## src/rtl/seg_scan_ctrl.sv

```systemverilog
// Light-sensor display controller: serial binary-to-BCD conversion (shift-add-3)
// feeding a free-running 4-digit common-anode scan with leading-zero blanking.
module seg_scan_ctrl #(
  parameter int SCAN_DIV = 12000
) (
  input  logic        clk,
  input  logic        rst,
  input  logic [15:0] data_in,
  input  logic        data_valid,
  output logic        data_ready,
  output logic [3:0]  digit_code,
  output logic        digit_blank,
  output logic [3:0]  digit_sel,
  output logic        ovf
);

  // Handshake: data_in is taken on any edge where data_valid && data_ready;
  // data_ready is high only in IDLE, and nothing is queued while it is low.

  localparam int PW = (SCAN_DIV > 2) ? $clog2(SCAN_DIV) : 1;

  localparam logic [1:0] ST_IDLE = 2'd0;
  localparam logic [1:0] ST_CONV = 2'd1;
  localparam logic [1:0] ST_LOAD = 2'd2;

  logic [1:0]    state;
  logic [15:0]   shift_q;
  logic [15:0]   bcd_q;
  logic [15:0]   bcd_adj;
  logic [15:0]   disp_q;
  logic [3:0]    bit_cnt;
  logic [PW-1:0] presc;
  logic [1:0]    idx;
  logic [3:0]    blank_vec;

  assign data_ready = (state == ST_IDLE);

  always_comb begin
    bcd_adj = bcd_q;
    for (int i = 0; i < 4; i++) begin
      if (bcd_q[i*4 +: 4] >= 4'd5) bcd_adj[i*4 +: 4] = bcd_q[i*4 +: 4] + 4'd3;
    end
  end

  always_ff @(posedge clk or posedge rst) begin
    if (rst) begin
      state   <= ST_IDLE;
      shift_q <= '0;
      bcd_q   <= '0;
      bit_cnt <= '0;
      disp_q  <= '0;
      ovf     <= 1'b0;
    end else begin
      case (state)
        ST_IDLE: begin
          if (data_valid) begin
            shift_q <= (data_in > 16'd9999) ? 16'd9999 : data_in;
            ovf     <= (data_in > 16'd9999);
            bcd_q   <= '0;
            bit_cnt <= '0;
            state   <= ST_CONV;
          end
        end
        ST_CONV: begin
          bcd_q   <= {bcd_adj[14:0], shift_q[15]};
          shift_q <= {shift_q[14:0], 1'b0};
          bit_cnt <= bit_cnt + 4'd1;
          if (bit_cnt == 4'd15) state <= ST_LOAD;
        end
        ST_LOAD: begin
          // Display only changes here, so a partial conversion is never shown.
          disp_q <= bcd_q;
          state  <= ST_IDLE;
        end
        default: state <= ST_IDLE;
      endcase
    end
  end

  // Leading-zero blanking; the ones digit always shows so zero reads "0".
  always_comb begin
    blank_vec    = 4'b0000;
    blank_vec[3] = (disp_q[15:12] == 4'd0);
    blank_vec[2] = blank_vec[3] && (disp_q[11:8] == 4'd0);
    blank_vec[1] = blank_vec[2] && (disp_q[7:4] == 4'd0);
  end

  always_ff @(posedge clk or posedge rst) begin
    if (rst) begin
      presc       <= '0;
      idx         <= 2'd0;
      digit_sel   <= 4'b1110;
      digit_code  <= 4'd0;
      digit_blank <= 1'b0;
    end else begin
      if (presc == PW'(SCAN_DIV - 1)) begin
        presc <= '0;
        idx   <= idx + 2'd1;
      end else begin
        presc <= presc + PW'(1);
      end
      digit_sel   <= ~(4'b0001 << idx);
      digit_code  <= disp_q[{idx, 2'b00} +: 4];
      digit_blank <= blank_vec[idx];
    end
  end

endmodule

```

## config.mk

```make
export PLATFORM = asap7
export DESIGN_NAME = seg_scan_ctrl
export DESIGN_NICKNAME = d
export VERILOG_FILES = /design/src/rtl/seg_scan_ctrl.sv
export SDC_FILE = /design/constraint.sdc
export NUM_CORES = 1
export LEC_CHECK = 0
export ABC_AREA = 0
export BUFFER_PORTS_ARGS = -buffer_cell BUFx2_ASAP7_75t_R
export CORE_MARGIN = 2
export CORE_UTILIZATION = 50
export CORNER = WC
export CTS_CLUSTER_DIAMETER = 25
export DETAILED_ROUTE_END_ITERATION = 10
export HOLD_SLACK_MARGIN = 3.0
export PLACE_DENSITY = 0.75
export SETUP_SLACK_MARGIN = 20.0
export SLEW_MARGIN = 10
export SYNTH_ARGS = -nofsm -noshare
export SYNTH_HDL_FRONTEND = slang
export SYNTH_SLANG_ARGS = --single-unit
export TNS_END_PERCENT = 50
```

## constraint.sdc

```tcl
# times in ps, capacitances in fF
create_clock -name clk -period 1110 [get_ports clk]
set_input_delay 0 -clock clk [delete_from_list [all_inputs] [get_ports clk]]
set_output_delay 0 -clock clk [all_outputs]
set_load 5 [all_outputs]
```

==> metrics.md, run 1 <==
| Metric | Value |
|---|---|
| Synth cell types | `28` |
| P_leak | `626.8 nW` |
| Multi-input combinational cell area | `24.30 um^2` |
| Required time of the critical path | `1178 ps` |
| Seq pwr share | `0.425` |
| Area grow syn2layout | `14.53%` |
| Top-count cell post-synth | `DFFASRHQNx1` |
| Power density cells | `3677 nW/um^2` |
| Psw | `~0.09 mW` |
| Gr usage total | `0.05570` |
| Largest net degree at the start of global routing | `50` |
| Buffers on Ports | `29` |
| Vias in the first global route | `3424` |
| GR Util M2 | `0.1339` |
| Register bit total from synthesis | `80` |
| M4 global-route usage | `0.01275` |
| Initial Util | `0.5205` |
| Critical path class | `reg2reg` |
| Status | `complete, no violations` |
| Netlist Area Pre-Place | `59.20 um^2` |
| Total CTS buffers | `9` |
| Crit end category | `flop` |
| P_int | `0.1581 mW` |
| Top cells by area, synth | `DFFASRHQNx1, AO21x1, AND3x1` |
| Sw frac | `0.3632` |
| I/O pin cnt | `30` |
| Synth area leader | `DFFASRHQNx1` |
| Skew-Pair Late Insertion Delay | `between 90 and 100 ps` |
| Clock slew seen by the registers of the worst setup and hold paths | `36 ps` |
| Setup violations, final | `0` |
| Worst Skew | `6.236 ps` |
| Worst hold slack | `6.581 ps` |
| Row Count | `39` |
| Die Y | `14.88 um` |
| Worst-margin pin slew | `234.6 ps` |
| Critical-path maximum fanout | `26` |
| Final Hold Viols | `0` |
| Arr. time, crit path | `595 ps` |
| Hold Crit Class | `in2reg` |
| Final weighted congestion in routability-driven placement | `~0.55` |
| Die width | `roughly 15 um` |
| Share of cells above drive strength 1 | `0.2331` |
| Clock Path Buffers | `2` |
| Peak supply drop | `2160 uV` |
| Clock Sinks | `80` |
| Routed length per instance | `1.693 um` |
| Final global-route overflow total | `0` |
| Post-synth top cells | `DFFASRHQNx1, INVx1, AO21x1` |
| Power share of the clock group | `0.175` |
| Min cycle time layout | `527.5 ps` |
| CTS tree | `built` |
| Final HPWL DP | `700 um` |
| Filler Cell Count | `597` |
| H-tree Lvls | `3` |
| Hold-fix buffers at CTS | `12` |
| Core Area | `113.7 um^2` |
| Async set-reset flop share out of synthesis | `1.000` |
| DRT Pass-1 Iters | `4` |
| Tcrit/Tclk final | `0.4752` |
| Slew margin rel. | `0.2668` |
| Finished Cell Area | `67.80 um^2` |
| Seq/Total Area, Yosys | `0.5123` |
| Top Usage Layer GRT | `M2` |
| Post-CTS setup buffers | `0` |
| Clk root buf | `BUFx4` |
| Reg area | `roughly 30 um^2` |
| Routed Antenna Nets | `0` |
| Synth Flop Type | `DFFASRHQNx1` |
| Max cap viols | `0` |
| Placed insts | `550` |
| CTS resizes | `0` |
| Combinational share of power | `0.400` |
| Synth Instances | `roughly 400` |
| Vias | `3858` |
| Critical path launch point type | `flop` |
| Avg Cell Area, Syn | `around 0.15 um^2` |
| First-pass GRT wire length | `1676 um` |
| Setup TNS | `0 ps` |
| Max Clk Rate | `1896 MHz` |
| Die Area | `221.4 um^2` |
| Yosys top cell area share | `0.5123` |
| Residual DRC count | `0` |
| Post-route insts no fill | `580` |
| Pins Over Slew Limit | `0` |
| Unrepaired setup endpoints after global routing | `false` |
| Fin nets | `516` |
| Vias per cell | `6.652` |
| M3 usage | `0.1024` |
| Final WL | `982 um` |
| Iter 0 DRT Violations | `142` |
| Ys Warns | `1` |
| Diodes inserted | `0` |
| Placement-stage cell area | `64.79 um^2` |
## through the flow
| stage | total power [mW] | utilization | setup WS, ps |
|---|---|---|---|
| floorplan | 0.1998 | - | 615.9 |
| global placement | 0.2031 | 0.5697 | 565.6 |
| detailed placement | 0.2050 | 0.5697 | 555.0 |
| CTS | 0.2490 | 0.5936 | 546.5 |
| global route | 0.2602 | 0.5962 | 557.0 |
| finish | 0.2493 | 0.5962 | 582.5 |
## registers in the layout (all words and copies together) (netlist names)
signal and flops:
bcd_q 16, disp_q 16, shift_q 16, presc 14
bit_cnt 4, digit_code 4, digit_sel 4, idx 2
state 2, digit_blank 1, ovf 1
## critical path, cell delays in order, from the launching register on
cell and delay (ps):
DFFASRHQNx1 86, BUFx2 84, INVx2 91, OAI21x1 84
BUFx6f 52, BUFx6f 33, AO22x1 36, AND2x2 30
## cell type report
cell class	count	area share
Inverter	46	0.03032
Timing Repair Buffer	46	0.05161
Tap cell	78	0.03355
Multi-Input combinational cell	234	0.3585
Sequential cell	80	0.4473
Clock inverter	3	0.003871
Tie cell	80	0.05161
Clock buffer	13	0.02323
## final timing paths
path                                          from                 endpoint  slack [ps]  cells after the start
max                           state[0]$_DFFE_PP0P_  shift_q[12]$_DFFE_PP0P_         583                      7
min in group asynchronous                      rst       presc[1]$_DFF_PP0_           8                      4
max reg2reg                   state[0]$_DFFE_PP0P_  shift_q[12]$_DFFE_PP0P_         583                      7
max in group asynchronous                      rst   digit_sel[3]$_DFF_PP1_         841                      5
min                                    data_in[14]   shift_q[5]$_DFFE_PP0P_           7                      5
min reg2reg                shift_q[15]$_DFFE_PP0P_     bcd_q[0]$_DFFE_PP0P_          83                      1
## placed cells by master (no fill, tap or decap), types with 10 or more instances in the layout
master,Yosys,layout
BUFx2,33,45
AND2x2,14,14
INVx1,45,44
OAI21x1,17,17
OA211x2,10,10
OR3x1,15,15
NAND2x1,24,24
AND3x1,29,29
OA21x2,12,12
AO21x1,35,35
DFFASRHQNx1,80,80
TIEHIx1,1,80
## power groups by stage
| stage | combinational (mW) | sequential, mW | clock (mW) |
|---|---|---|---|
| 2_1_floorplan | 0.0994 | 0.100 | 0 |
| 3_3_place_gp | 0.0961 | 0.107 | 0 |
| 3_5_place_dp | 0.0976 | 0.107 | 0 |
| 4_1_cts | 0.0987 | 0.106 | 0.0446 |
| 5_1_grt | 0.106 | 0.108 | 0.0467 |
| 6_report | 0.0998 | 0.106 | 0.0437 |
## routing by layer
| metal | routed length, um | vias up | part of all wire |
|---|---|---|---|
| M1 | - | 1474 | - |
| M2 | 372 | 2126 | 0.38 |
| M3 | 489 | 223 | 0.50 |
| M4 | 73 | 35 | 0.074 |
| M5 | 46 | 0 | 0.047 |
| M6 | 0 | 0 | 0 |
| M7 | 0 | - | 0 |
## cells by family after synthesis
group                     Yosys count  share of synthesized area
and+or+nand+nor                   110                     0.1672
xor gates and xnor gates           12                    0.03300
DFF                                80                     0.5123
buffers and inverters              80                    0.07635
AOI/OAI and AO/OA                 112                     0.2103
other                               1                  0.0007389
(Power assumes the default switching activity.)
==> run 2, diff against run 1 <==
--- a/config.mk
+++ b/config.mk
@@ -5,7 +5,7 @@
 export SDC_FILE = /design/constraint.sdc
 export NUM_CORES = 1
 export LEC_CHECK = 0
-export ABC_AREA = 0
+export ABC_AREA = 1
 export BUFFER_PORTS_ARGS = -buffer_cell BUFx2_ASAP7_75t_R
 export CORE_MARGIN = 2
 export CORE_UTILIZATION = 50
==> constraint.sdc (replaced) <==
# times in ps, capacitances in fF
create_clock -name clk -period 540 [get_ports clk]
set_input_delay 0 -clock clk [delete_from_list [all_inputs] [get_ports clk]]
set_output_delay 0 -clock clk [all_outputs]
set_load 5 [all_outputs]
==> run 2 against run 1 <==
Via count is 6.1% higher. Core utilization is 1.0 points higher. Critical path type unchanged. Worst setup slack lost 480 ps.
==> metrics.md, run 2 <==
| Metric | Value |
|---|---|
| Iter 0 DRT Violations | `80` |
| Routed length per instance | `1.517 um` |
| Async set-reset flop share out of synthesis | `1.000` |
| Diodes inserted | `0` |
| Slowest cell delay on critical path | `104 ps` |
| Synth Instances | `450` |
| Vias in the first global route | `3972` |
| R2R cell count | `7` |
| FF-to-FF Start | `state[0]$_DFFE_PP0P_` |
| Final Hold Viols | `0` |
| Setup violations, final | `0` |
| Core Area | `roughly 120 um^2` |
| Yosys top cell area share | `0.4761` |
| Placement-stage cell area | `70.36 um^2` |
| Crit path buffers/inverters | `3` |
| Pins Over Slew Limit | `0` |
| DRT Pass-1 Iters | `4` |
| WL M3 | `512 um` |
| Final HPWL DP | `756 um` |
| Netlist Area Pre-Place | `around 64 um^2` |
| Gr usage total | `0.05781` |
| P_leak | `678.5 nW` |
| Residual DRC count | `0` |
| WP depth | `7` |
| Final weighted congestion in routability-driven placement | `~0.55` |
| Clock slew seen by the registers of the worst setup and hold paths | `36 ps` |
| Skew-Pair Late Insertion Delay | `roughly 93 ps` |
| Share of cells above drive strength 1 | `0.2172` |
| Routed Antenna Nets | `0` |
| Clock Sinks | `80` |
| Commonest non-fill, non-tap cells in the layout | `DFFASRHQNx1, TIEHIx1, BUFx2` |
| R2R setup slack | `around 100 ps` |
| Hold Crit Class | `in2reg` |
| Clock Path Buffers | `2` |
| Required time of the critical path | `601 ps` |
| First-pass GRT wire length | `1777 um` |
| Die Area | `between 200 and 250 um^2` |
| Slowest-stage cell, CP | `DFFASRHQNx1` |
| Status | `complete, no violations` |
| Tcrit/Tclk final | `0.8091` |
| Hold Crit Depth | `5` |
| Seq/Total Area, Yosys | `0.4761` |
| Setup TNS | `0 ps` |
| Worst-margin pin slew | `between 200 and 250 ps` |
| Max Clk Rate | `2289 MHz` |
| Worst-path cell chain | `INVx1, NAND2x1, BUFx2, NOR2x1, AOI221x1, BUFx2, NAND2x1` |
| Peak supply drop | `approximately 3700 uV` |
| Post-synth top cells | `DFFASRHQNx1, INVx1, NAND2x1, NOR2x1, AO21x1` |
| Row Count | `41` |
| Synth Flop Type | `DFFASRHQNx1` |
| Slew margin rel. | `0.3367` |
| Critical path class | `reg2reg` |
| Synth area leader | `DFFASRHQNx1` |
| Area grow syn2layout | `18.33%` |
| CTS resizes | `0` |
| Final WL | `1039 um` |
| Max cap viols | `0` |
| Fin nets | `617` |
| Crit end category | `flop` |
| Total CTS buffers | `9` |
| Min cycle time layout | `436.9 ps` |
| Hold EP | `shift_q[4]$_DFFE_PP0P_` |
| Finished Cell Area | `75.38 um^2` |
| Worst R2R End | `shift_q[1]$_DFFE_PP0P_` |
| HP Start | `data_in[13]` |
| Largest net degree at the start of global routing | `33` |
| Avg Cell Area, Syn | `0.1416 um^2` |
| Leading registers by flop count | `bcd_q x16, disp_q x16, shift_q x16` |
| WL M4 | `97 um` |
| Die width | `15.29 um` |
| Power density cells | `around 7600 nW/um^2` |
| Ys Warns | `1` |
| Worst Skew | `approximately 6.5 ps` |
| Final global-route overflow total | `0` |
| Buffers on Ports | `29` |
| Vias | `4092` |
| Die Y | `15.29 um` |
| Initial Util | `0.5123` |
| M2 Wirelength | `around 400 um` |
| Arr. time, crit path | `498 ps` |
| Critical-path maximum fanout | `24` |
| Critical path launch point type | `flop` |
| Critical path startpoint | `state[0]$_DFFE_PP0P_` |
| Clk root buf | `BUFx4` |
| Cell class contributing the biggest share of worst-path delay | `buffers and inverters` |
| Vias per cell | `between 5 and 6` |
| Synth cell types | `31` |
| Register bit total from synthesis | `80` |
| Unrepaired setup endpoints after global routing | `false` |
| CTS tree | `built` |
| I/O pin cnt | `30` |
| Top cells by area, synth | `DFFASRHQNx1, NAND2x1, NOR2x1` |
| H-tree Lvls | `3` |
-- run 2: repair_timing --
item,in CTS,in global routing
hold buffers,45,0
setup buffers,0,0
endpoints found under the hold margin,53,0
-- run 2: metal layers --
layer	share of wire	track usage
M5	0.030	0.02172
M6	0	0
M3	0.49	0.1173
M7	0	0
M4	0.093	0.01998
M2	0.38	0.1242
-- run 2: cell type report --
| type | count | area, um^2 |
|---|---|---|
| clock buffer | 14 | 1.589 |
| clock inverter | 2 | 0.1458 |
| fill | 659 | 48.96 |
| inverter | 82 | 3.674 |
| multi-input combinational | 266 | 27.98 |
| sequential | 80 | 30.33 |
| tap | 82 | 2.391 |
| tie | 80 | 3.499 |
| timing repair buffer | 79 | 5.774 |
-- run 2: worst register-to-register path: stages, from the launching register on --
cell	delay, ps
DFFASRHQNx1	104
INVx1	45
NAND2x1	28
BUFx2	100
NOR2x1	38
AOI221x1	28
BUFx2	44
NAND2x1	19
-- run 2: power breakdown --
| group | total [mW] | internal, mW | switching [mW] |
|---|---|---|---|
| logic | 0.265 | 0.115 | 0.149 |
| clock network | 0.0864 | 0.0420 | 0.0444 |
| registers | 0.219 | 0.181 | 0.0387 |
-- run 2: worst max path at each step --
stage	slack, ps	endpoint
after global placement	143	shift_q[1]$_DFFE_PP0P_
after CTS	107	shift_q[1]$_DFFE_PP0P_
final	103	shift_q[1]$_DFFE_PP0P_
after detailed placement	132	shift_q[10]$_DFFE_PP0P_
after global routing	81	shift_q[3]$_DFFE_PP0P_
after floorplan	46	digit_sel[1]$_DFF_PP1_
-- run 2: cells by family (layout without fill, tap and decap cells) --
family / Yosys count / in the layout / share of synthesized area
AOI/OAI and AO/OA: 92 / 92 / 0.1691
xor gates and xnor gates: 13 / 13 / 0.03273
buffers and inverters: 103 / 177 / 0.08400
DFF: 80 / 80 / 0.4761
other: 1 / 80 / 0.0006867
and+or+nand+nor: 161 / 161 / 0.2374
-- run 2: through the flow --
step | power, mW | util | cells | hold WS (ps) | setup WS [ps]
CTS | 0.5723 | 0.6062 | 685 | 3.289 | 107.3
floorplan | 0.4464 | - | 529 | 8.036 | 45.89
global placement | 0.4628 | 0.5659 | 624 | 37.10 | 142.5
global route | 0.5955 | 0.6062 | 685 | 4.949 | 80.72
finish | 0.5706 | 0.6062 | 685 | 7.719 | 103.1
detailed placement | 0.4677 | 0.5659 | 624 | 36.57 | 131.8
==> run 3, diff against run 2 <==
==> constraint.sdc (replaced) <==
# times in ps, capacitances in fF
create_clock -name clk -period 410 [get_ports clk]
set_input_delay 0 -clock clk [delete_from_list [all_inputs] [get_ports clk]]
set_output_delay 0 -clock clk [all_outputs]
set_load 5 [all_outputs]
==> run 3 against run 2 <==
Hold slack improved by 1.6 ps. Sequential share of layout area fell by 0.45 points. Largest power group unchanged. Highest routed layer unchanged. Critical path type unchanged. Total power rose by 33%.
==> metrics.md, run 3 (synthesis gave the netlist of run 2 again) <==
| Metric | Value |
|---|---|
| Status | `complete, no violations` |
| Placement-stage cell area | `a little over 70 um^2` |
| Final weighted congestion in routability-driven placement | `0.5508` |
| I/O pin cnt | `30` |
| HP Start | `data_in[0]` |
| Iter 0 DRT Violations | `107` |
| Pins Over Slew Limit | `0` |
| Die Area | `approximately 230 um^2` |
| Min cycle time layout | `374.5 ps` |
| Psw | `0.3051 mW` |
| Worst-margin pin slew | `233.1 ps` |
| Tcrit/Tclk final | `0.9135` |
| P_leak | `approximately 700 nW` |
| Routed Antenna Nets | `0` |
| Die Y | `15.29 um` |
| Combinational share of power | `0.461` |
| FF-to-FF Start | `state[1]$_DFFE_PP0P_` |
| Clock slew seen by the registers of the worst setup and hold paths | `~36 ps` |
| Vias in the first global route | `just under 4000` |
| Worst slack, placed | `33.55 ps` |
| Share of cells above drive strength 1 | `0.2270` |
| Post-route insts no fill | `690` |
| Clock Sinks | `80` |
| Critical path class | `reg2reg` |
| Clock Path Buffers | `2` |
| Critical-path maximum fanout | `18` |
| Final WL | `1065 um` |
| Finished Cell Area | `76.22 um^2` |
| Slew margin rel. | `0.2714` |
| Hold Crit Depth | `6` |
| Commonest non-fill, non-tap cells in the layout | `DFFASRHQNx1, TIEHIx1, BUFx2` |
| Max cap viols | `0` |
| Final Hold Viols | `0` |
| Gr usage total | `0.05798` |
| Crit end category | `flop` |
| Sw frac | `0.4033` |
| Buffers on Ports | `29` |
| Area grow syn2layout | `19.66%` |
| Leading registers by flop count | `bcd_q x16, disp_q x16, shift_q x16` |
| Skew-Pair Late Insertion Delay | `93 ps` |
| DRT Pass-1 Iters | `4` |
| Worst R2R End | `disp_q[14]$_DFFE_PP0P_` |
| First-pass GRT wire length | `1792 um` |
| Initial Util | `0.5123` |
| Setup violations, final | `0` |
| Routed length per instance | `1.543 um` |
| Largest net degree at the start of global routing | `42` |
| CTS tree | `built` |
| Worst Skew | `~6.4 ps` |
| Critical path launch point type | `flop` |
| R2R setup slack | `35 ps` |
| Row Count | `41` |
| Fin nets | `622` |
| Seq pwr share | `0.377` |
| P_int | `around 0.45 mW` |
| Setup TNS | `0 ps` |
| Power share of the clock group | `0.163` |
| PnR worst setup slack | `35.46 ps` |
| Final global-route overflow total | `0` |
| H-tree Lvls | `3` |
| Core Area | `about 120 um^2` |
| Peak supply drop | `5021 uV` |
| Arr. time, crit path | `438 ps` |
| Power density cells | `9925 nW/um^2` |
| Diodes inserted | `0` |
| Hold EP | `shift_q[0]$_DFFE_PP0P_` |
| Total CTS buffers | `9` |
| Required time of the critical path | `474 ps` |
| Vias | `4116` |
| Unrepaired setup endpoints after global routing | `false` |
| Residual DRC count | `0` |
| Final HPWL DP | `749.1 um` |
| Hold Crit Class | `in2reg` |
| Die width | `about 15 um` |
| R2R cell count | `5` |
| Vias per cell | `5.965` |
| Clk root buf | `BUFx4` |
| Placed insts | `632` |
| Max Clk Rate | `about 2700 MHz` |
-- run 3: critical path: stages (launching register included) --
cell         delay, ps
DFFASRHQNx1        122
BUFx3               47
OR2x2               71
BUFx6f              58
NOR2x1              20
AO21x1              25
-- run 3: worst max-delay path by stage --
| stage | start | end | slack, ps | cells past startpoint |
|---|---|---|---|---|
| floorplan | state[1]$_DFFE_PP0P_ | shift_q[10]$_DFFE_PP0P_ | 45 | 7 |
| global placement | presc[0]$_DFF_PP0_ | idx[1]$_DFFE_PP0P_ | 44 | 6 |
| detailed placement | presc[0]$_DFF_PP0_ | presc[10]$_DFF_PP0_ | 34 | 6 |
| CTS | state[0]$_DFFE_PP0P_ | shift_q[10]$_DFFE_PP0P_ | 23 | 7 |
| global route | state[1]$_DFFE_PP0P_ | disp_q[14]$_DFFE_PP0P_ | 25 | 5 |
| finish | state[1]$_DFFE_PP0P_ | disp_q[14]$_DFFE_PP0P_ | 35 | 5 |
-- run 3: layer usage --
metal | GRT usage | wire length [um]
M5 | 0.01713 | 20
M7 | 0 | 0
M2 | 0.1233 | 414
M6 | 0 | 0
M4 | 0.02135 | 78
M3 | 0.1211 | 552
-- run 3: power groups by stage --
stage               combinational (mW)  clock, mW  sequential [mW]
detailed placement               0.332          0            0.289
finish                           0.348      0.123            0.285
global placement                 0.327          0            0.288
global route                     0.368      0.130            0.289
CTS                              0.346      0.125            0.285
floorplan                        0.308          0            0.279
-- run 3: layout make-up --
class | instances | area, um^2
clock inverters | 1 | 0.07290
repair buffers | 84 | 6.386
fillers | 649 | 48.11
clock buffers | 15 | 1.823
multi-input cells | 266 | 28.04
well taps | 82 | 2.391
tie cells | 80 | 3.499
flip-flops and latches | 80 | 30.33
inverters | 82 | 3.689
-- run 3: per-stage QoR --
step | hold WS, ps | power, mW | utilization
2_1_floorplan | 8.036 | 0.5874 | -
6_report | 9.346 | 0.7565 | 0.6130
4_1_cts | 5.988 | 0.7560 | 0.6115
5_1_grt | 6.157 | 0.7877 | 0.6130
3_3_place_gp | 37.37 | 0.6149 | 0.5722
3_5_place_dp | 37.67 | 0.6213 | 0.5722
-- run 3: repair_timing --
| item | 4_1_cts | 5_1_grt |
|---|---|---|
| endpoints found under the hold margin | 59 | 0 |
| endpoints found under the setup margin | 0 | 7 |
| gates resized for setup | 0 | 3 |
| hold buffers | 41 | 0 |
| setup buffers | 0 | 1 |
